===== config.mk =====
export PLATFORM = ihp-sg13g2
export DESIGN_NAME = stream_frame_tx_flat
export DESIGN_NICKNAME = d
export VERILOG_FILES = /design/src/rtl/stream_frame_tx_if.sv /design/src/rtl/stream_frame_tx.sv /design/src/flat_wrapper.sv
export SDC_FILE = /design/constraint.sdc
export NUM_CORES = 1
export LEC_CHECK = 0
export BUFFER_PORTS_ARGS = -buffer_cell sg13g2_buf_4
export CAP_MARGIN = 20
export CORE_MARGIN = 35
export CORE_UTILIZATION = 30
export DETAILED_ROUTE_END_ITERATION = 16
export HOLD_SLACK_MARGIN = 0.15
export SLEW_MARGIN = 10
export SYNTH_ARGS = -nofsm -noshare
export SYNTH_HDL_FRONTEND = slang
export SYNTH_SLANG_ARGS = --single-unit

===== constraint.sdc =====
create_clock -name i_clk -period 3.5 [get_ports i_clk]
set_input_delay 0.175 -clock i_clk [delete_from_list [all_inputs] [get_ports i_clk]]
set_output_delay 0.175 -clock i_clk [all_outputs]
set_load 0.005 [all_outputs]

===== src/rtl/stream_frame_tx_if.sv =====
// rtl/stream_frame_tx_if.sv - valid-ready beat stream between frame source and FIFO writer
interface stream_frame_tx_if #(
    parameter int DATA_WIDTH = 8
);
    logic                  o_valid;
    logic                  i_ready;
    logic [DATA_WIDTH-1:0] o_data;

    modport master (output o_valid, output o_data, input i_ready);
    modport slave  (input o_valid, input o_data, output i_ready);
endinterface


===== src/rtl/stream_frame_tx.sv =====
// rtl/stream_frame_tx.sv - frame source: header, seed+index payload, optional XOR trailer (STREAM_TX_CHECKSUM_EN)
module stream_frame_tx #(
    parameter int DATA_WIDTH = 8,
    parameter int LEN_WIDTH  = 8
) (
    input  logic                  i_clk,
    input  logic                  i_rst,
    input  logic                  i_start,
    input  logic [LEN_WIDTH-1:0]  i_len,
    input  logic [DATA_WIDTH-1:0] i_seed,
    output logic                  o_busy,
    output logic                  o_done,
    stream_frame_tx_if.master     tx
);

`ifdef STREAM_TX_CHECKSUM_EN
    typedef enum logic [1:0] {IDLE, HDR, PAY, CHK} state_t;
`else
    typedef enum logic [1:0] {IDLE, HDR, PAY} state_t;
`endif

    localparam logic [LEN_WIDTH-1:0]  LEN_ONE  = LEN_WIDTH'(1);
    localparam logic [DATA_WIDTH-1:0] DATA_ONE = DATA_WIDTH'(1);

    state_t                state;
    logic [LEN_WIDTH-1:0]  len_q;
    logic [LEN_WIDTH-1:0]  idx_q;
    logic [DATA_WIDTH-1:0] seed_q;
    logic                  valid_q;
    logic [DATA_WIDTH-1:0] data_q;
    logic                  busy_q;
    logic                  done_q;
`ifdef STREAM_TX_CHECKSUM_EN
    logic [DATA_WIDTH-1:0] csum_q;
`endif

    logic                  hs;

    assign hs         = valid_q & tx.i_ready;
    assign tx.o_valid = valid_q;
    assign tx.o_data  = data_q;
    assign o_busy     = busy_q;
    assign o_done     = done_q;

    // Frame sequencer; every output is a register so i_ready never reaches o_valid/o_data combinationally.
    always_ff @(posedge i_clk or posedge i_rst) begin
        if (i_rst) begin
            state   <= IDLE;
            len_q   <= '0;
            idx_q   <= '0;
            seed_q  <= '0;
            valid_q <= 1'b0;
            data_q  <= '0;
            busy_q  <= 1'b0;
            done_q  <= 1'b0;
`ifdef STREAM_TX_CHECKSUM_EN
            csum_q  <= '0;
`endif
        end else begin
            done_q <= 1'b0;
            case (state)
                IDLE: begin
                    // A zero-length request would produce a header with no payload, so it is dropped.
                    if (i_start && (i_len != '0)) begin
                        len_q   <= i_len;
                        seed_q  <= i_seed;
                        idx_q   <= '0;
                        state   <= HDR;
                        busy_q  <= 1'b1;
                        valid_q <= 1'b1;
                        data_q  <= DATA_WIDTH'(i_len);
`ifdef STREAM_TX_CHECKSUM_EN
                        csum_q  <= '0;
`endif
                    end
                end
                HDR: begin
                    if (hs) begin
`ifdef STREAM_TX_CHECKSUM_EN
                        csum_q <= csum_q ^ data_q;
`endif
                        data_q <= seed_q;
                        idx_q  <= '0;
                        state  <= PAY;
                    end
                end
                PAY: begin
                    if (hs) begin
                        if ((idx_q + LEN_ONE) == len_q) begin
`ifdef STREAM_TX_CHECKSUM_EN
                            // Trailer carries the running XOR including this last payload beat.
                            csum_q <= csum_q ^ data_q;
                            data_q <= csum_q ^ data_q;
                            state  <= CHK;
`else
                            valid_q <= 1'b0;
                            busy_q  <= 1'b0;
                            done_q  <= 1'b1;
                            data_q  <= '0;
                            state   <= IDLE;
`endif
                        end else begin
`ifdef STREAM_TX_CHECKSUM_EN
                            csum_q <= csum_q ^ data_q;
`endif
                            idx_q  <= idx_q + LEN_ONE;
                            data_q <= data_q + DATA_ONE;
                        end
                    end
                end
`ifdef STREAM_TX_CHECKSUM_EN
                CHK: begin
                    if (hs) begin
                        valid_q <= 1'b0;
                        busy_q  <= 1'b0;
                        done_q  <= 1'b1;
                        data_q  <= '0;
                        state   <= IDLE;
                    end
                end
`endif
                default: begin
                    state   <= IDLE;
                    valid_q <= 1'b0;
                    busy_q  <= 1'b0;
                end
            endcase
        end
    end

endmodule

===== src/flat_wrapper.sv =====
// flat-port wrapper written by rule: the top's interface ports become plain ports
module stream_frame_tx_flat 
#(
    parameter int DATA_WIDTH = 8,
    parameter int LEN_WIDTH  = 8
)
  (i_clk, i_rst, i_start, i_len, i_seed, o_busy, o_done, tx_o_valid, tx_o_data, tx_i_ready);
  stream_frame_tx_if #(.DATA_WIDTH(DATA_WIDTH)) tx_i ();
  input  logic i_clk;
  input  logic i_rst;
  input  logic i_start;
  input  logic [LEN_WIDTH-1:0] i_len;
  input  logic [DATA_WIDTH-1:0] i_seed;
  output logic o_busy;
  output logic o_done;
  output wire logic [$bits(tx_i.o_valid)-1:0] tx_o_valid;
  output wire logic [$bits(tx_i.o_data)-1:0] tx_o_data;
  input wire logic [$bits(tx_i.i_ready)-1:0] tx_i_ready;
  assign tx_o_valid = tx_i.o_valid;
  assign tx_o_data = tx_i.o_data;
  assign tx_i.i_ready = tx_i_ready;
  stream_frame_tx #(.DATA_WIDTH(DATA_WIDTH), .LEN_WIDTH(LEN_WIDTH)) u_core (.i_clk(i_clk), .i_rst(i_rst), .i_start(i_start), .i_len(i_len), .i_seed(i_seed), .o_busy(o_busy), .o_done(o_done), .tx(tx_i));
endmodule

===== ihp-sg13g2_excerpts/config.mk =====
# Some lines of ihp-sg13g2/config.mk
# A value set with ?= is a default, which the design's own settings replace.
export DONT_USE_CELLS += \
sg13g2_lgcp_1 \
sg13g2_sighold \
sg13g2_slgcp_1 \
sg13g2_dfrbp_2
export IO_PLACER_V ?= Metal2
export IO_PLACER_H ?= Metal3
export MIN_ROUTING_LAYER    ?= Metal2
export MAX_ROUTING_LAYER    ?= Metal5

===== ihp-sg13g2_excerpts/tech.lef =====
# Some lines of ihp-sg13g2/lef/sg13g2_tech.lef
LAYER Metal2
  TYPE ROUTING ;
  DIRECTION VERTICAL ;
  PITCH 0.48 ;
  WIDTH 0.20 ;
END Metal2
LAYER Metal3
  TYPE ROUTING ;
  DIRECTION HORIZONTAL ;
  PITCH 0.42 ;
  WIDTH 0.20 ;
END Metal3
LAYER Metal4
  TYPE ROUTING ;
  DIRECTION VERTICAL ;
  PITCH 0.48 ;
  WIDTH 0.20 ;
END Metal4
LAYER Metal5
  TYPE ROUTING ;
  DIRECTION HORIZONTAL ;
  PITCH 0.42 ;
  WIDTH 0.20 ;
END Metal5
# Some lines of ihp-sg13g2/lef/sg13g2_stdcell.lef
SITE CoreSite
  CLASS CORE ;
  SIZE 0.48 BY 3.78 ;
END CoreSite

===== ihp-sg13g2_excerpts/setRC.tcl =====
# Some lines of ihp-sg13g2/setRC.tcl
# Resistance in kohm and capacitance in pF, per um of wire. Final timing uses extracted values instead.
set_layer_rc -layer Metal2 -resistance 2.53519E-03 -capacitance 1.69121E-04
set_layer_rc -layer Metal3 -resistance 1.54329E-03 -capacitance 1.82832E-04
set_layer_rc -layer Metal4 -resistance 6.31424E-04 -capacitance 1.66454E-04
set_layer_rc -layer Metal5 -resistance 6.84051E-04 -capacitance 8.57431E-05
set_wire_rc -signal -resistance 2.07259E-03 -capacitance 1.73072E-04
set_wire_rc -clock -resistance 2.48603E-03 -capacitance 1.44812E-04

===== ihp-sg13g2_excerpts/cells.lib =====
/* An excerpt, not the whole library; the values are those that the flow read. It holds, for a
   selection of cell families, the type with the most total area after synthesis (run 1). It also
   covers part of the worst setup path after layout (run 1). Delay tables are given for some arcs of
   that path, cut to the rows and columns near its slews and loads. Of an arc's conditions, only
   those that set its delay on the path are kept. Other cells, attributes and tables are omitted. */
/* ihp-sg13g2/lib/sg13g2_stdcell_typ_1p20V_25C.lib */
library (sg13g2_stdcell_typ_1p20V_25C) {
  delay_model : table_lookup;
  capacitive_load_unit (1,pf);
  leakage_power_unit : "1pW";
  time_unit : "1ns";
  voltage_unit : "1V";
  input_threshold_pct_fall : 50;
  input_threshold_pct_rise : 50;
  nom_temperature : 25;
  nom_voltage : 1.2;
  output_threshold_pct_fall : 50;
  output_threshold_pct_rise : 50;
  slew_lower_threshold_pct_fall : 20;
  slew_lower_threshold_pct_rise : 20;
  slew_upper_threshold_pct_fall : 80;
  slew_upper_threshold_pct_rise : 80;
  operating_conditions (sg13g2_stdcell_typ_1p20V_25C) {
    process : 1;
    temperature : 25;
    voltage : 1.2;
  }
  lu_table_template (TIMING_DELAY_7x7ds1) {
    variable_1 : input_net_transition;
    variable_2 : total_output_net_capacitance;
  }
  cell (sg13g2_a21oi_1) {
    area : 9.072;
    cell_leakage_power : 114.477;
    pin (Y) {
      direction : "output";
      function : "!((A1*A2)+B1)";
    }
    pin (A1) {
      direction : "input";
      capacitance : 0.00301392;
      rise_capacitance : 0.00298592;
      fall_capacitance : 0.00304192;
    }
    pin (A2) {
      direction : "input";
      capacitance : 0.00304949;
      rise_capacitance : 0.00309582;
      fall_capacitance : 0.00300316;
    }
    pin (B1) {
      direction : "input";
      capacitance : 0.00287829;
      rise_capacitance : 0.0029488;
      fall_capacitance : 0.00280779;
    }
  }
  cell (sg13g2_a221oi_1) {
    area : 14.5152;
    pin (Y) {
      direction : "output";
      function : "!((A1*A2)+(B1*B2)+C1)";
      timing () {
        related_pin : "B2";
        timing_sense : negative_unate;
        timing_type : combinational;
        when : "(A1 * !A2 * B1 * !C1)";
        cell_rise (TIMING_DELAY_7x7ds1) {
          index_1 ("0.0186, 0.0966");
          index_2 ("0.0234, 0.039, 0.0648");
          values ( \
            "0.3069, 0.444153, 0.670791", \
            "0.33759, 0.475176, 0.70241" \
          );
        }
      }
    }
    pin (A1) {
      direction : "input";
      capacitance : 0.00296655;
      rise_capacitance : 0.00294125;
      fall_capacitance : 0.00299185;
    }
    pin (A2) {
      direction : "input";
      capacitance : 0.00300247;
      rise_capacitance : 0.00305076;
      fall_capacitance : 0.00295419;
    }
    pin (B1) {
      direction : "input";
      capacitance : 0.00292453;
      rise_capacitance : 0.00291621;
      fall_capacitance : 0.00293285;
    }
    pin (B2) {
      direction : "input";
      capacitance : 0.00302059;
      rise_capacitance : 0.00308525;
      fall_capacitance : 0.00295594;
    }
    pin (C1) {
      direction : "input";
      capacitance : 0.0028559;
      rise_capacitance : 0.00293337;
      fall_capacitance : 0.00277843;
    }
  }
  cell (sg13g2_buf_1) {
    area : 7.2576;
    pin (X) {
      direction : "output";
      function : "A";
      timing () {
        related_pin : "A";
        timing_sense : positive_unate;
        timing_type : combinational;
        cell_rise (TIMING_DELAY_7x7ds1) {
          index_1 ("0.3294, 0.6408");
          index_2 ("0.0234, 0.039, 0.0648");
          values ( \
            "0.202704, 0.246186, 0.317797", \
            "0.249008, 0.292117, 0.363637" \
          );
        }
      }
    }
    pin (A) {
      direction : "input";
      capacitance : 0.00226339;
      rise_capacitance : 0.00229273;
      fall_capacitance : 0.00223405;
    }
  }
  cell (sg13g2_dfrbpq_1) {
    area : 48.9888;
    cell_leakage_power : 510.516;
    pin (Q) {
      direction : "output";
      function : "IQ";
      timing () {
        related_pin : "CLK";
        timing_sense : non_unate;
        timing_type : rising_edge;
        cell_rise (TIMING_DELAY_7x7ds1) {
          index_1 ("0.0186, 0.0966, 0.174");
          index_2 ("0.0234, 0.039");
          values ( \
            "0.221556, 0.264872", \
            "0.259702, 0.303134", \
            "0.28525, 0.328671" \
          );
        }
      }
    }
    pin (CLK) {
      direction : "input";
      capacitance : 0.00276968;
      rise_capacitance : 0.00296935;
      fall_capacitance : 0.00253673;
    }
    pin (D) {
      direction : "input";
      capacitance : 0.00141962;
      rise_capacitance : 0.00140953;
      fall_capacitance : 0.00142972;
    }
    pin (RESET_B) {
      direction : "input";
      capacitance : 0.00508666;
      rise_capacitance : 0.00509659;
      fall_capacitance : 0.00507838;
    }
    ff (IQ,IQN) {
      clear : "RESET_B'";
      clocked_on : "CLK";
      next_state : "D";
    }
  }
  cell (sg13g2_mux2_1) {
    area : 18.144;
    cell_leakage_power : 246.339;
    pin (X) {
      direction : "output";
      function : "(!S*A0)+(S*A1)";
    }
    pin (A0) {
      direction : "input";
      capacitance : 0.00278055;
      rise_capacitance : 0.00282301;
      fall_capacitance : 0.00273808;
    }
    pin (A1) {
      direction : "input";
      capacitance : 0.00288461;
      rise_capacitance : 0.0029269;
      fall_capacitance : 0.00284232;
    }
    pin (S) {
      direction : "input";
      capacitance : 0.00505031;
      rise_capacitance : 0.00509659;
      fall_capacitance : 0.00500403;
    }
  }
  cell (sg13g2_nand4_1) {
    area : 10.8864;
    pin (Y) {
      direction : "output";
      function : "!(A*B*C*D)";
      timing () {
        related_pin : "D";
        timing_sense : negative_unate;
        timing_type : combinational;
        cell_fall (TIMING_DELAY_7x7ds1) {
          index_1 ("0.0186, 0.0966, 0.174, 0.3294");
          index_2 ("0.001, 0.0234, 0.039, 0.0648");
          values ( \
            "0.0829563, 0.26089, 0.383439, 0.585524", \
            "0.108794, 0.289985, 0.412895, 0.615797", \
            "0.1265, 0.313436, 0.436884, 0.639755", \
            "0.15249, 0.354015, 0.480567, 0.684932" \
          );
        }
      }
    }
    pin (A) {
      direction : "input";
      capacitance : 0.00287103;
      rise_capacitance : 0.00290247;
      fall_capacitance : 0.00283958;
    }
    pin (B) {
      direction : "input";
      capacitance : 0.00301034;
      rise_capacitance : 0.00310698;
      fall_capacitance : 0.00291369;
    }
    pin (C) {
      direction : "input";
      capacitance : 0.00302907;
      rise_capacitance : 0.00313842;
      fall_capacitance : 0.00291972;
    }
    pin (D) {
      direction : "input";
      capacitance : 0.00299934;
      rise_capacitance : 0.00312127;
      fall_capacitance : 0.00287742;
    }
  }
  cell (sg13g2_or4_2) {
    area : 16.3296;
    pin (X) {
      direction : "output";
      function : "(A+B+C+D)";
      timing () {
        related_pin : "B";
        timing_sense : positive_unate;
        timing_type : combinational;
        cell_rise (TIMING_DELAY_7x7ds1) {
          index_1 ("0.0966, 0.174");
          index_2 ("0.001, 0.0468");
          values ( \
            "0.120749, 0.195589", \
            "0.152455, 0.229173" \
          );
        }
      }
    }
    pin (A) {
      direction : "input";
      capacitance : 0.00256792;
      rise_capacitance : 0.0025786;
      fall_capacitance : 0.00255723;
    }
    pin (B) {
      direction : "input";
      capacitance : 0.00249513;
      rise_capacitance : 0.00252724;
      fall_capacitance : 0.00246302;
    }
    pin (C) {
      direction : "input";
      capacitance : 0.0024635;
      rise_capacitance : 0.00251222;
      fall_capacitance : 0.00241478;
    }
    pin (D) {
      direction : "input";
      capacitance : 0.00237806;
      rise_capacitance : 0.00248319;
      fall_capacitance : 0.00227294;
    }
  }
}

### Word level (Yosys, flattened, before mapping)

Index checks and enable logic that the tools add are counted.

| operators by class | value |
|---|---|
| add/subtract/negate cells | 2 |
| multipliers | 0 |
| div/mod/pow operators | 0 |
| magnitude comparators | 0 |
| eq/ne operators | 8 |
| shift operators | 0 |
| multiplexer cells | 22 |
| bitwise logic cells | 2 |
| reductions and logical operators | 9 |

Operators with widths:

| cell | count |
|---|---|
| two-way mux 8 bit | 8 |
| one-hot mux 8 bit (3 select lines) | 2 |
| adder 8 x 1 -> 8 bit (second input constant) | 2 |
| AND reduction 4 bit | 3 |
| == test 8 bit | 1 |
| two-way mux 2 bit | 4 |
| inequality test 2 x 1 -> 1 bit (second input constant) | 4 |
| nonzero test 8 bit | 1 |
| two-way mux 1 bit | 6 |
| one-hot mux 2 bit (3 select lines) | 1 |
| AND reduction 5 bit | 1 |
| one-hot mux 1 bit (3 select lines) | 1 |
| nonzero test 3 bit | 1 |
| == test 2 x 1 -> 1 bit (second input constant) | 1 |
| == test 2 bit (second input constant) | 1 |
| zero test 2 bit | 1 |
| inequality test 2 bit (second input constant) | 1 |
| AND reduction 2 bit | 1 |
| AND 1 bit | 1 |
| logical AND 1 bit | 1 |
| NOT 1 bit | 1 |

| storage, ports and cells | value |
|---|---|
| register bits after elaboration | 36 |
| bits in latches | 0 |
| RAM bits | 0 |
| bits in read-only memories | 0 |
| input bits | 20 |
| output and inout port bits | 11 |
| word-level logic and storage cells | 50 |
| memories kept | 0 |

### Depth between registers and ports, before layout

Gate-level depths: netlist (run 1).

| depth | value |
|---|---|
| word-level depth | 5 |
| depth in mapped cells | 9 |
| depth with buffers taken out | 6 |

### Worst setup path after synthesis (run 1)

Ideal clock, no wire load.

| timing path | value |
|---|---|
| path kind | register to register |
| start point | reg u_core.idx_q[3] |
| end point | reg u_core.valid_q, in the netlist u_core.tx.o_valid |
| setup time | 132 ps |
| arrival | 1225 ps |
| data required time | 3368 ps |
| path slack | 2143 ps |
| cell stages (with the launch flop) | 9 |
| period minus slack after synthesis | 1357 ps |
| cells stage by stage | dfrbpq_1 -> nand4_1 -> nor4_1 -> a21oi_1 -> a221oi_1 -> buf_4 -> buf_16 -> a21o_1 -> nand3_1 |

| between the ends | value |
|---|---|
| word-level cells in the longest chain between the ends | 4 |

RTL lines:

| item | RTL line | source |
|---|---|---|
| start, declared | stream_frame_tx.sv:27 | `logic [LEN_WIDTH-1:0] idx_q;` |
| start signal, assigned | stream_frame_tx.sv:106 | `idx_q <= idx_q + LEN_ONE;` |
| adder 8 x 1 -> 8 bit | stream_frame_tx.sv:89 | `if ((idx_q + LEN_ONE) == len_q) begin` |
| == test 8 bit | stream_frame_tx.sv:89 |  |
| inequality test 2 x 1 -> 1 bit (no source line) | n/a |  |
| AND reduction 4 bit (no source line) | n/a |  |
| end signal, assigned | stream_frame_tx.sv:70 | `valid_q <= 1'b1;` |
| end signal, assigned | stream_frame_tx.sv:96 | `valid_q <= 1'b0;` |
| end signal, assigned | stream_frame_tx.sv:124 | `valid_q <= 1'b0;` |
| end, declared | stream_frame_tx.sv:29 | `logic valid_q;` |

Every way passes these cells.
A chain may end at the register's enable or synchronous reset.

### Worst setup path in the final report (run 1)

| timing path | value |
|---|---|
| start point | reg u_core.idx_q[3] |
| end point | reg u_core.idx_q[6] |

| between the ends | value |
|---|---|
| word-level cells in the longest chain between the ends | 4 |
| elaborated cells on any way between the ends | 7 |
| classes of those cells | 1 x add/sub; 2 x eq/ne; 3 x mux; 1 x reduce/logical |

RTL lines:

| item | RTL line |
|---|---|
| adder 8 x 1 -> 8 bit * | stream_frame_tx.sv:89, stream_frame_tx.sv:106 |
| == test 8 bit or two-way mux 8 bit (tied branches) | stream_frame_tx.sv:89 |
| inequality test 2 bit (no source line) or two-way mux 8 bit (tied branches) | n/a |
| AND reduction 5 bit (no source line) or one-hot mux 8 bit (3 select lines) (tied branches) | n/a |

Every way passes the cells marked *; elsewhere a longest branch is shown, timed or not. The select of a mux whose other input is x is not followed.

### The excerpt's cells in the synthesized netlist (run 1)

Cells by type:

| library cell | count | area of all instances (sq um) |
|---|---|---|
| dfrbpq_1 | 36 | 1763.6 |
| mux2_1 | 24 | 435.5 |
| a21oi_1 | 18 | 163.3 |
| buf_1 | 11 | 79.8 |
| or4_2 | 4 | 65.3 |
| nand4_1 | 5 | 54.4 |
| a221oi_1 | 2 | 29.0 |
| other types (23) | 142 | 1402.2 |
| all cells | 242 | 3993.2 |

### Worst setup path after layout (run 1), arc by arc

Extracted parasitics: loads include the wires, and delays are computed at the effective capacitance, not at the whole load.

| start of the path | value |
|---|---|
| path kind | register to register |
| clock arrival at the launching flip-flop | 0.2357 ns |

Arcs:

| library cell | arc | transitions | input wire delay (ns) | input slew (ns) | fanout | output load (pF) | cell delay (ns) |
|---|---|---|---|---|---|---|---|
| dfrbpq_1 | CLK->Q | rise->rise | 0.0000 | 0.0419 | 7 | 0.0328 | 0.2586 |
| nand4_1 | D->Y | rise->fall | 0.0006 | 0.1383 | 6 | 0.0267 | 0.3288 |
| nor4_1 | C->Y | fall->rise | 0.0004 | 0.3169 | 1 | 0.0036 | 0.1966 |
| a21oi_1 | B1->Y | rise->fall | 0.0000 | 0.1579 | 1 | 0.0051 | 0.0705 |
| a221oi_1 | B2->Y | fall->rise | 0.0001 | 0.0586 | 8 | 0.0337 | 0.4134 |
| buf_1 | A->X | rise->rise | 0.0002 | 0.4697 | 8 | 0.0334 | 0.2510 |
| or4_2 | B->X | rise->rise | 0.0004 | 0.1438 | 1 | 0.0038 | 0.1446 |
| nand3_1 | C->Y | rise->fall | 0.0000 | 0.0284 | 1 | 0.0020 | 0.0663 |

| at the end point | value |
|---|---|
| arrival | 1.9673 ns |
| data required time | 3.6180 ns |
| path slack | 1.6507 ns |

==> results by group, run 1 <==
Timing
  – Fin crit share: 52.84%
  – Minimum clock period: 1.849 ns
  – Highest clock rate: 540.7 MHz
  – Final hold violations: 0
  – Worst Max-Slew Pin Slew: between 0.4 and 0.5 ns
  – Slew headroom: between 80% and 90%
  – Worst Clk Skew: 0.006638 ns
  – RSZ-0062 raised after global routing: no
  – Final setup TNS: 0 ns
  – Pins over their fanout limit: 0
  – Final setup violating endpoints: 0
  – Slew Limit Fails: 0

Synthesis
  – Synth area leaders: dfrbpq_1 (44%), mux2_1 (11%), a21oi_1 (4.1%), nand3_1 (4.1%), nand2_1 (3.1%)
  – Post-synth top area cell: dfrbpq_1
  – Ys flop type: dfrbpq_1
  – Synthesized area per cell: approximately 17 µm²
  – Post-synthesis sequential area ratio: between 40% and 50%
  – Synth top area share: 44.17%
  – Mapped cell area: approximately 0.0040 mm²
  – Leading cell type by number of instances after synthesis: dfrbpq_1
  – Distinct cells, synth: 30
  – #FFs+latches synth: 36
  – Syn_nets: 262
  – Synth cell count leaders: dfrbpq_1 (36), mux2_1 (24), a21oi_1 (18), nand3_1 (18), nand2_1 (17)
  – Ys Warns: 1
  – Cell count after synthesis: approximately 240

Floorplanning
  – Core area: 0.01263 mm²
  – Die area: 0.03436 mm²
  – Chip Width: 185.4 µm
  – Initial core utilization: 31.62%
  – Top-level port count: 31
  – Std cell rows: 29
  – Tap cells: 0
  – Die H: 185.4 µm

Setup path
  – Cells on worst reg2reg path: 7
  – Reg2reg start: u_core.idx_q[3]
  – WS Path Type: register to register
  – R2R Setup Slk: ~1.7 ns
  – Data required time of the worst path: 3.62 ns
  – Worst Setup SP: u_core.idx_q[3]
  – RR Endpoint: u_core.idx_q[6]
  – Crit path DAT: 1.97 ns
  – Critical Path End Type: register
  – Worst Setup EP: u_core.idx_q[6]
  – Crit Path Max Fanout: 8
  – Startpoint types: register

Final layout
  – Final nets: approximately 320
  – Non-Filler Instances: 306
  – Non-Filler Cell Area, Final: around 0.0048 mm²
  – Layout area overhead: 20.58%
  – Share of cells above drive strength 1: 15.03%
  – N_diodes: 0

GRT
  – Vias in the first global route: 1,951
  – Global-route wire length before repair: 13,470 µm
  – Largest net degree at the start of global routing: 9
  – Initial antenna violation count: 0
  – Gr ovfl total: 0
  – GRT Total Usage: 3.539%

Detailed routing
  – Vias/cell: between 6 and 7
  – DR vias: 1,931
  – Final WL: 8713 µm
  – Detailed Route Iter0 Violations: 126
  – Drt first pass iters: 4
  – WL/cell: 28.47 µm
  – DR DRC count: 0
  – DRT antenna net count: 0

Pwr
  – Leak: 515.6 nW
  – Pwr Density: about 340 mW/mm²
  – Peak supply drop: 0.003385 V

Clock tree
  – Worst-path clk slew: 0.04 ns
  – CTS Buffer Depth: 2
  – CTS H-tree depth: 3
  – Sink Count: 36
  – Root Driver: buf_4
  – TritonCTS buffer count: 9
  – CTS tree: built
  – Clk Latency, worst-skew pair: 0.24 ns

Placed design
  – DP Wirelength: 6489 µm
  – Port bufs: 30
  – Placed Cells: 277
  – RD Place Congestion: 0.4868
  – DP Area: 0.004402 mm²

Run status
  – Outcome: finished clean

Min path
  – Tightest Hold Check Type: input pin to register

Run
  – Max-cap violation count: 0
-- sequential cells by signal, summed over array words and instances, names as in the netlist --
register,cells
u_core.state,2
u_core.o_done,1
u_core.idx_q,8
u_core.len_q,8
u_core.seed_q,8
u_core.tx.o_data,8
u_core.tx.o_valid,1
-- power breakdown --
group	internal, W	switching, W
logic	0.000303	0.000263
clock network	0.0000975	0.000102
registers	0.000784	0.000108
-- logic make-up (layout without fill, tap and decap cells) --
kind of cell / Yosys count / in the layout / share of synthesized area (%)
buffers and inverters: 23 / 87 / 5.407
XOR/XNOR: 7 / 7 / 2.544
AND/OR/NAND/NOR: 108 / 108 / 26.04
flip-flops: 36 / 36 / 44.17
multiplexers: 24 / 24 / 10.90
AO/OA/AOI/OAI: 44 / 44 / 10.94
-- worst min path at each step --
stage                             to  cells after the start              from  slack [ns]
finish               u_core.state[1]                      3        tx_i_ready        0.19
detailed placement  u_core.seed_q[5]                      1  u_core.seed_q[5]        0.31
global placement    u_core.seed_q[1]                      1  u_core.seed_q[1]        0.31
CTS                  u_core.state[1]                      3        tx_i_ready        0.18
global route         u_core.state[1]                      3        tx_i_ready        0.17
floorplan            u_core.state[0]                      1   u_core.state[1]        0.29
-- cell usage in the layout, fill, tap and decap left out, types with 13 or more instances in the layout --
| cell type | n |
|---|---|
| a21oi_1 | 18 |
| buf_1 | 20 |
| buf_4 | 39 |
| dfrbpq_1 | 36 |
| dlygate4sd3_1 | 16 |
| mux2_1 | 24 |
| nand2_1 | 17 |
| nand2b_1 | 13 |
| nand3_1 | 18 |
| nor2_1 | 13 |
| o21ai_1 | 13 |
-- what timing repair did --
action,4_1_cts,5_1_grt
setup buffers,0,0
hold buffers,16,0
resized for setup,0,0
endpoints found under the hold margin,16,0
-- per-stage QoR --
step           worst slack, ns  hold WS (ns)  total power (W)  util, %
2_1_floorplan            2.143        0.2947         0.001253        -
3_3_place_gp             1.690        0.3114         0.001443    34.86
3_5_place_dp             1.632        0.3111         0.001459    34.86
4_1_cts                  1.610        0.1838         0.001672    38.13
5_1_grt                  1.384        0.1709         0.001760    38.13
6_report                 1.651        0.1922         0.001657    38.13
-- metal layers --
layer / vias up / wire length [µm] / share of wire (%) / track usage, %
Metal2: 878 / 5049 / 58 / 9.761
Metal1: 1017 / - / - / -
Metal4: 0 / 199 / 2.3 / 0
Metal3: 36 / 3464 / 40 / 4.921
Metal5: - / 0 / 0 / 0
-- critical path, stage by stage (launching register included) --
cell and delay, ns:
dfrbpq_1 0.26, nand4_1 0.33, nor4_1 0.20, a21oi_1 0.07
a221oi_1 0.41, buf_1 0.25, or4_2 0.14, nand3_1 0.07
-- area by class of cell --
class                           count  area, µm²
Clock buffer                        9      130.6
Clock inverter                      4      21.77
Fill cell                         801       7813
Inverter                            8      43.55
Multi-Input combinational cell    183       2014
Sequential cell                    36       1764
Timing Repair Buffer               66      841.9
Note: power is estimated with default switching activity, not from simulation.
==> run 2: changes to the inputs <==
clock period = 1.65 ns   (was 3.5 ns; I/O delays follow)
==> results by group, run 2 (synthesized netlist as in run 1, its figures left out) <==
Timing
  – Final setup TNS: 0 ns (unchanged)
  – Worst Clk Skew: 0.007004 ns (+0.0003660 ns)
  – RSZ-0062 raised after global routing: no
  – Final setup violating endpoints: 0 (unchanged)
  – Pins over their fanout limit: 0 (unchanged)
  – Slew Limit Fails: 0 (unchanged)
  – Slew headroom: 89.07% (+7.8 points)
  – Final hold violations: 0 (unchanged)
  – Minimum clock period: 1.521 ns (-0.3287 ns)
  – Worst Max-Slew Pin Slew: 0.2741 ns (-0.1958 ns)
  – Fin crit share: 92.16% (+39 points)
  – Highest clock rate: 657.6 MHz (+22%)

Placed design
  – RD Place Congestion: 0.4869 (about the same)
  – Port bufs: 30 (unchanged)
  – DP Area: 0.004482 mm² (+1.8%)
  – DP Wirelength: 6509 µm (+0.32%)

Final layout
  – Layout area overhead: 23.81%
  – N_diodes: 0 (unchanged)
  – Commonest non-fill, non-tap cell in the layout: buf_4
  – Final nets: 338 (+4.3%)
  – Storage element area: 0.001764 mm² (unchanged)
  – Fill cell count: 793 (-1.0%)
  – Non-Filler Cell Area, Final: 0.004944 mm² (+2.7%)
  – Area of the multi-input gates: 0.002014 mm² (unchanged)
  – Share of cells above drive strength 1: 15.94% (+0.90 points)
  – Most frequent cells in the layout: buf_4 (39), dfrbpq_1 (36), buf_1 (27)

Pwr
  – Internal Power: 0.002528 W (+110%)
  – Sequential share of power: 53.1% (-0.7 points)
  – Pwr Density: 712.7 mW/mm² (+110%)
  – Leak: 509.8 nW (-1.1%)
  – Sw Ratio: 28.24% (-0.25 points)
  – P_sw: 0.0009950 W (+110%)
  – Combinational power share: 35.0% (+0.9 points)
  – Clk network pwr share: 11.9% (about the same)
  – Peak supply drop: 0.007525 V (+120%)

Floorplanning
  – Die H: 185.4 µm (unchanged)
  – Core area: 0.01263 mm² (unchanged)
  – Die area: 0.03436 mm² (unchanged)
  – Std cell rows: 29 (unchanged)
  – Chip Width: 185.4 µm (unchanged)
  – Top-level port count: 31 (unchanged)
  – Tap cells: 0 (unchanged)
  – Initial core utilization: 31.62% (unchanged)

Setup path
  – Cells on worst reg2reg path: 9 (+2)
  – Reg2reg start: u_core.idx_q[2]
  – WS Path Type: register to register
  – Critical Path End Type: register
  – Worst Setup EP: u_core.tx.o_data[5]
  – R2R Setup Slk: 0.13 ns (-1.52 ns)
  – Crit path DAT: 1.62 ns (-0.35 ns)
  – Worst Setup SP: u_core.idx_q[2]
  – Data required time of the worst path: 1.75 ns (-1.87 ns)
  – RR Endpoint: u_core.tx.o_data[5]
  – Startpoint types: register
  – Crit Path Max Fanout: 8 (unchanged)

Detailed routing
  – Vias/cell: 6.094 (-3.4%)
  – DRT antenna net count: 0 (unchanged)
  – Final WL: 8503 µm (-2.4%)
  – DR vias: 1,950 (+0.98%)
  – WL/cell: 26.57 µm (-6.7%)
  – Detailed Route Iter0 Violations: 89 (-29%)
  – DR DRC count: 0 (unchanged)
  – Drt first pass iters: 4 (unchanged)

Min path
  – Tightest Hold Check Type: register to register

GRT
  – Global-route wire length before repair: 13,280 µm (-1.4%)
  – Gr ovfl total: 0 (unchanged)
  – Initial antenna violation count: 0 (unchanged)
  – Vias in the first global route: 2,071 (+6.2%)
  – Largest net degree at the start of global routing: 9 (unchanged)
  – GRT Total Usage: 3.402% (-0.14 points)

Clock tree
  – Clk Latency, worst-skew pair: 0.22 ns (-0.02 ns)
  – CTS H-tree depth: 3 (unchanged)
  – Worst-path clk slew: 0.04 ns (about the same)
  – Root Driver: buf_4
  – TritonCTS buffer count: 9 (unchanged)
  – CTS tree: built
  – CTS Buffer Depth: 2 (unchanged)
  – Sink Count: 36 (unchanged)

Run
  – Max-cap violation count: 0 (unchanged)

Run status
  – Outcome: finished clean
==> run 2: changes by cell type in the layout (fill, tap and decap cells not counted) <==
cell	previous run	this run
buf_1	20	27
dlygate4sd3_1	16	18
buf_2	0	5
==> run 2: how the worst min path moves through the flow <==
stage / startpoint / endpoint / slack, ns / depth (start not counted)
6_report: u_core.seed_q[3] / u_core.seed_q[3] / 0.32 / 1
5_1_grt: u_core.seed_q[3] / u_core.seed_q[3] / 0.34 / 1
4_1_cts: i_rst / u_core.idx_q[3] / 0.15 / 2
3_5_place_dp: i_seed[0] / u_core.seed_q[0] / 0.28 / 2
3_3_place_gp: i_seed[0] / u_core.seed_q[0] / 0.28 / 2
2_1_floorplan: i_len[0] / u_core.len_q[0] / 0.21 / 1
==> run 2: worst max-delay path: stages (launching register included) <==
cell      delay, ns
dfrbpq_1       0.23
nand4_1        0.24
nor4_1         0.16
o21ai_1        0.09
a221oi_1       0.14
buf_2          0.12
buf_2          0.12
buf_1          0.15
a21oi_1        0.05
nand2b_1       0.08
==> run 2: routing by layer <==
| layer | global-route usage (%) | part of all wire, % | routed length (µm) | up-vias |
|---|---|---|---|---|
| Metal1 | - | - | - | 1048 |
| Metal2 | 8.783 | 56 | 4743 | 869 |
| Metal3 | 5.205 | 42 | 3557 | 33 |
| Metal4 | 0 | 2.4 | 202 | 0 |
| Metal5 | 0 | 0 | 0 | - |
==> run 2: per-stage QoR <==
step	hold slack [ns]	power [W]	std cells	worst slack [ns]	util (%)
3_3_place_gp	0.2773	0.003085	287	0.1038	35.49
6_report	0.3185	0.003524	320	0.1294	39.15
2_1_floorplan	0.2138	0.002658	242	0.2927	-
4_1_cts	0.1539	0.003555	319	0.1193	39.02
5_1_grt	0.3372	0.003749	320	0.005822	39.15
3_5_place_dp	0.2777	0.003101	287	0.01345	35.49
==> run 2: final cells by class <==
type                    instances  area share [%]
multi-input cells             183           40.73
clock inverters                 4          0.4404
inverters                       8          0.8807
clock buffers                   9           2.642
flip-flops and latches         36           35.67
repair buffers                 80           19.63
==> run 2: power by group through the flow <==
| stage | logic, W | clock network [W] | registers, W |
|---|---|---|---|
| final | 0.00123 | 0.000419 | 0.00187 |
| after global routing | 0.00137 | 0.000465 | 0.00191 |
| after CTS | 0.00125 | 0.000432 | 0.00188 |
| after detailed placement | 0.00121 | 0 | 0.00189 |
| after global placement | 0.00120 | 0 | 0.00189 |
| after floorplan | 0.000831 | 0 | 0.00183 |
==> run 2: what timing repair did <==
item                       CTS  global route
hold endpoints to repair    19             2
resized for setup            0             0
hold buffers                17             1
setup endpoints to repair    2             0
setup buffers                2             0
==> run 3: changes to the inputs <==
CORE_UTILIZATION = 46   (was 30)
PLACE_DENSITY = 0.69   (was unset)
==> results by group, run 3 (synthesized netlist as in run 1, its figures left out) <==
Timing
  – Pins over their fanout limit: 0 (unchanged)
  – PnR worst setup slack: 0.1174 ns (-0.01208 ns)
  – Minimum clock period: 1.533 ns (+0.01208 ns)
  – Final setup violating endpoints: 0 (unchanged)
  – Highest clock rate: 652.5 MHz (-0.79%)
  – Final hold violations: 0 (unchanged)
  – Final setup TNS: 0 ns (unchanged)
  – Fin crit share: 92.89% (+0.73 points)
  – Slew headroom: 89.70% (+0.63 points)
  – Slew Limit Fails: 0 (unchanged)
  – Worst Clk Skew: 0.007567 ns (+0.0005633 ns)
  – Worst Max-Slew Pin Slew: 0.2583 ns (-0.01579 ns)

GRT
  – Vias in the first global route: 1,979 (-4.4%)
  – Largest net degree at the start of global routing: 9 (unchanged)
  – Initial antenna violation count: 0 (unchanged)
  – GRT Total Usage: 4.466% (+1.1 points)
  – Global-route wire length before repair: 13,230 µm (-0.44%)
  – Gr ovfl total: 0 (unchanged)

Placed design
  – RD Place Congestion: 0.4853 (-0.33%)
  – Port bufs: 30 (unchanged)
  – Placed Cells: 288 (+0.35%)
  – DP Wirelength: 6386 µm (-1.9%)
  – DP Worst Slack: 0.02432 ns (+0.01087 ns)
  – DP Area: 0.004498 mm² (+0.36%)

Clock tree
  – Worst-path clk slew: 0.04 ns (about the same)
  – CTS H-tree depth: 3 (unchanged)
  – Sink Count: 36 (unchanged)
  – Clk Latency, worst-skew pair: 0.23 ns (about the same)
  – Root Driver: buf_4
  – CTS Buffer Depth: 2 (unchanged)
  – TritonCTS buffer count: 9 (unchanged)
  – CTS tree: built
  – Post-CTS Resized: 0 (unchanged)

Detailed routing
  – Detailed Route Iter0 Violations: 110 (+24%)
  – DRT antenna net count: 0 (unchanged)
  – Metal4 WL: 277 µm (+37%)
  – Drt first pass iters: 4 (unchanged)
  – Wire length on Metal2: 4787 µm (+0.93%)
  – DR DRC count: 0 (unchanged)
  – Final WL: 8447 µm (-0.66%)
  – DR vias: 1,955 (+0.26%)
  – Metal3 wire length: 3382 µm (-4.9%)
  – Vias/cell: 6.129 (+0.57%)
  – WL/cell: 26.48 µm (-0.35%)

Final layout
  – Finished Core Util: 60.98% (+22 points)
  – Commonest non-fill, non-tap cell in the layout: buf_4
  – Non-Filler Cell Area, Final: 0.004937 mm² (-0.15%)
  – Final nets: 337 (-0.30%)
  – Non-Filler Instances: 319 (-0.31%)
  – Layout area overhead: 23.63%
  – N_diodes: 0 (unchanged)
  – Share of cells above drive strength 1: 15.05% (-0.89 points)
  – Most frequent cells in the layout: buf_4 (39), dfrbpq_1 (36), buf_1 (30)

Setup path
  – WS Path Type: register to register
  – Worst Setup SP: u_core.idx_q[2]
  – R2R Setup Slk: 0.12 ns (about the same)
  – Startpoint types: register
  – Critical Path End Type: register
  – Data required time of the worst path: 1.77 ns (+0.02 ns)
  – Reg2reg start: u_core.idx_q[2]
  – Crit Path Max Fanout: 6 (-2)
  – Cells on worst reg2reg path: 8 (-1)
  – Crit path DAT: 1.65 ns (+0.03 ns)
  – RR Endpoint: u_core.state[1]
  – Worst Setup EP: u_core.state[1]

Floorplanning
  – Core area: 0.008096 mm² (-36%)
  – Top-level port count: 31 (unchanged)
  – Tap cells: 0 (unchanged)
  – Initial core utilization: 49.33% (+18 points)
  – Std cell rows: 23 (-21%)
  – Die area: 0.02663 mm² (-23%)
  – Chip Width: 163.2 µm (-12%)
  – Die H: 163.2 µm (-12%)

Pwr
  – Pwr Density: 715.1 mW/mm² (+0.34%)
  – Peak supply drop: 0.005556 V (-26%)
  – Leak: 230.5 nW (-55%)

Run status
  – Outcome: finished clean

Run
  – Max-cap violation count: 0 (unchanged)

Min path
  – Tightest Hold Check Type: input pin to async pin
-- run 3: routing by layer --
| metal | up-vias | GRT usage [%] | share of wire [%] |
|---|---|---|---|
| Metal1 | 1053 | - | - |
| Metal2 | 869 | 11.85 | 57 |
| Metal3 | 33 | 6.477 | 40 |
| Metal4 | 0 | 0.1341 | 3.3 |
| Metal5 | - | 0 | 0 |
-- run 3: report_power, final --
group / internal (W) / switching, W
registers: 0.00166 / 0.000213
logic: 0.000663 / 0.000576
clock network: 0.000207 / 0.000208
-- run 3: worst min path at each step --
stage	to
4_1_cts	u_core.seed_q[1]
6_report	u_core.seed_q[1]
3_3_place_gp	u_core.seed_q[4]
2_1_floorplan	u_core.len_q[0]
3_5_place_dp	u_core.seed_q[4]
5_1_grt	u_core.seed_q[1]
-- run 3: what timing repair did --
action | 4_1_cts | 5_1_grt
setup buffers | 0 | 1
hold endpoints to repair | 18 | 0
hold buffers | 17 | 0
setup endpoints to repair | 0 | 19
-- run 3: cell type report --
| type | count | area (µm²) |
|---|---|---|
| Sequential cell | 36 | 1764 |
| Clock buffer | 9 | 130.6 |
| Multi-Input combinational cell | 183 | 2014 |
| Clock inverter | 4 | 21.77 |
| Timing Repair Buffer | 79 | 963.4 |
| Fill cell | 419 | 3159 |
| Inverter | 8 | 43.55 |
-- run 3: worst max-delay path, cell delays in order, from the launching register on --
cell,delay [ns]
dfrbpq_1,0.24
nand4_1,0.27
nor4_1,0.18
o21ai_1,0.09
a221oi_1,0.17
buf_2,0.14
buf_1,0.11
nand3_1,0.09
a21o_1,0.13
-- run 3: metrics by stage --
| stage | power (W) | hold WS [ns] |
|---|---|---|
| after floorplan | 0.002658 | 0.2138 |
| after global placement | 0.003089 | 0.2771 |
| after detailed placement | 0.003114 | 0.2806 |
| after CTS | 0.003554 | 0.2027 |
| after global routing | 0.003741 | 0.2262 |
| final | 0.003530 | 0.2041 |
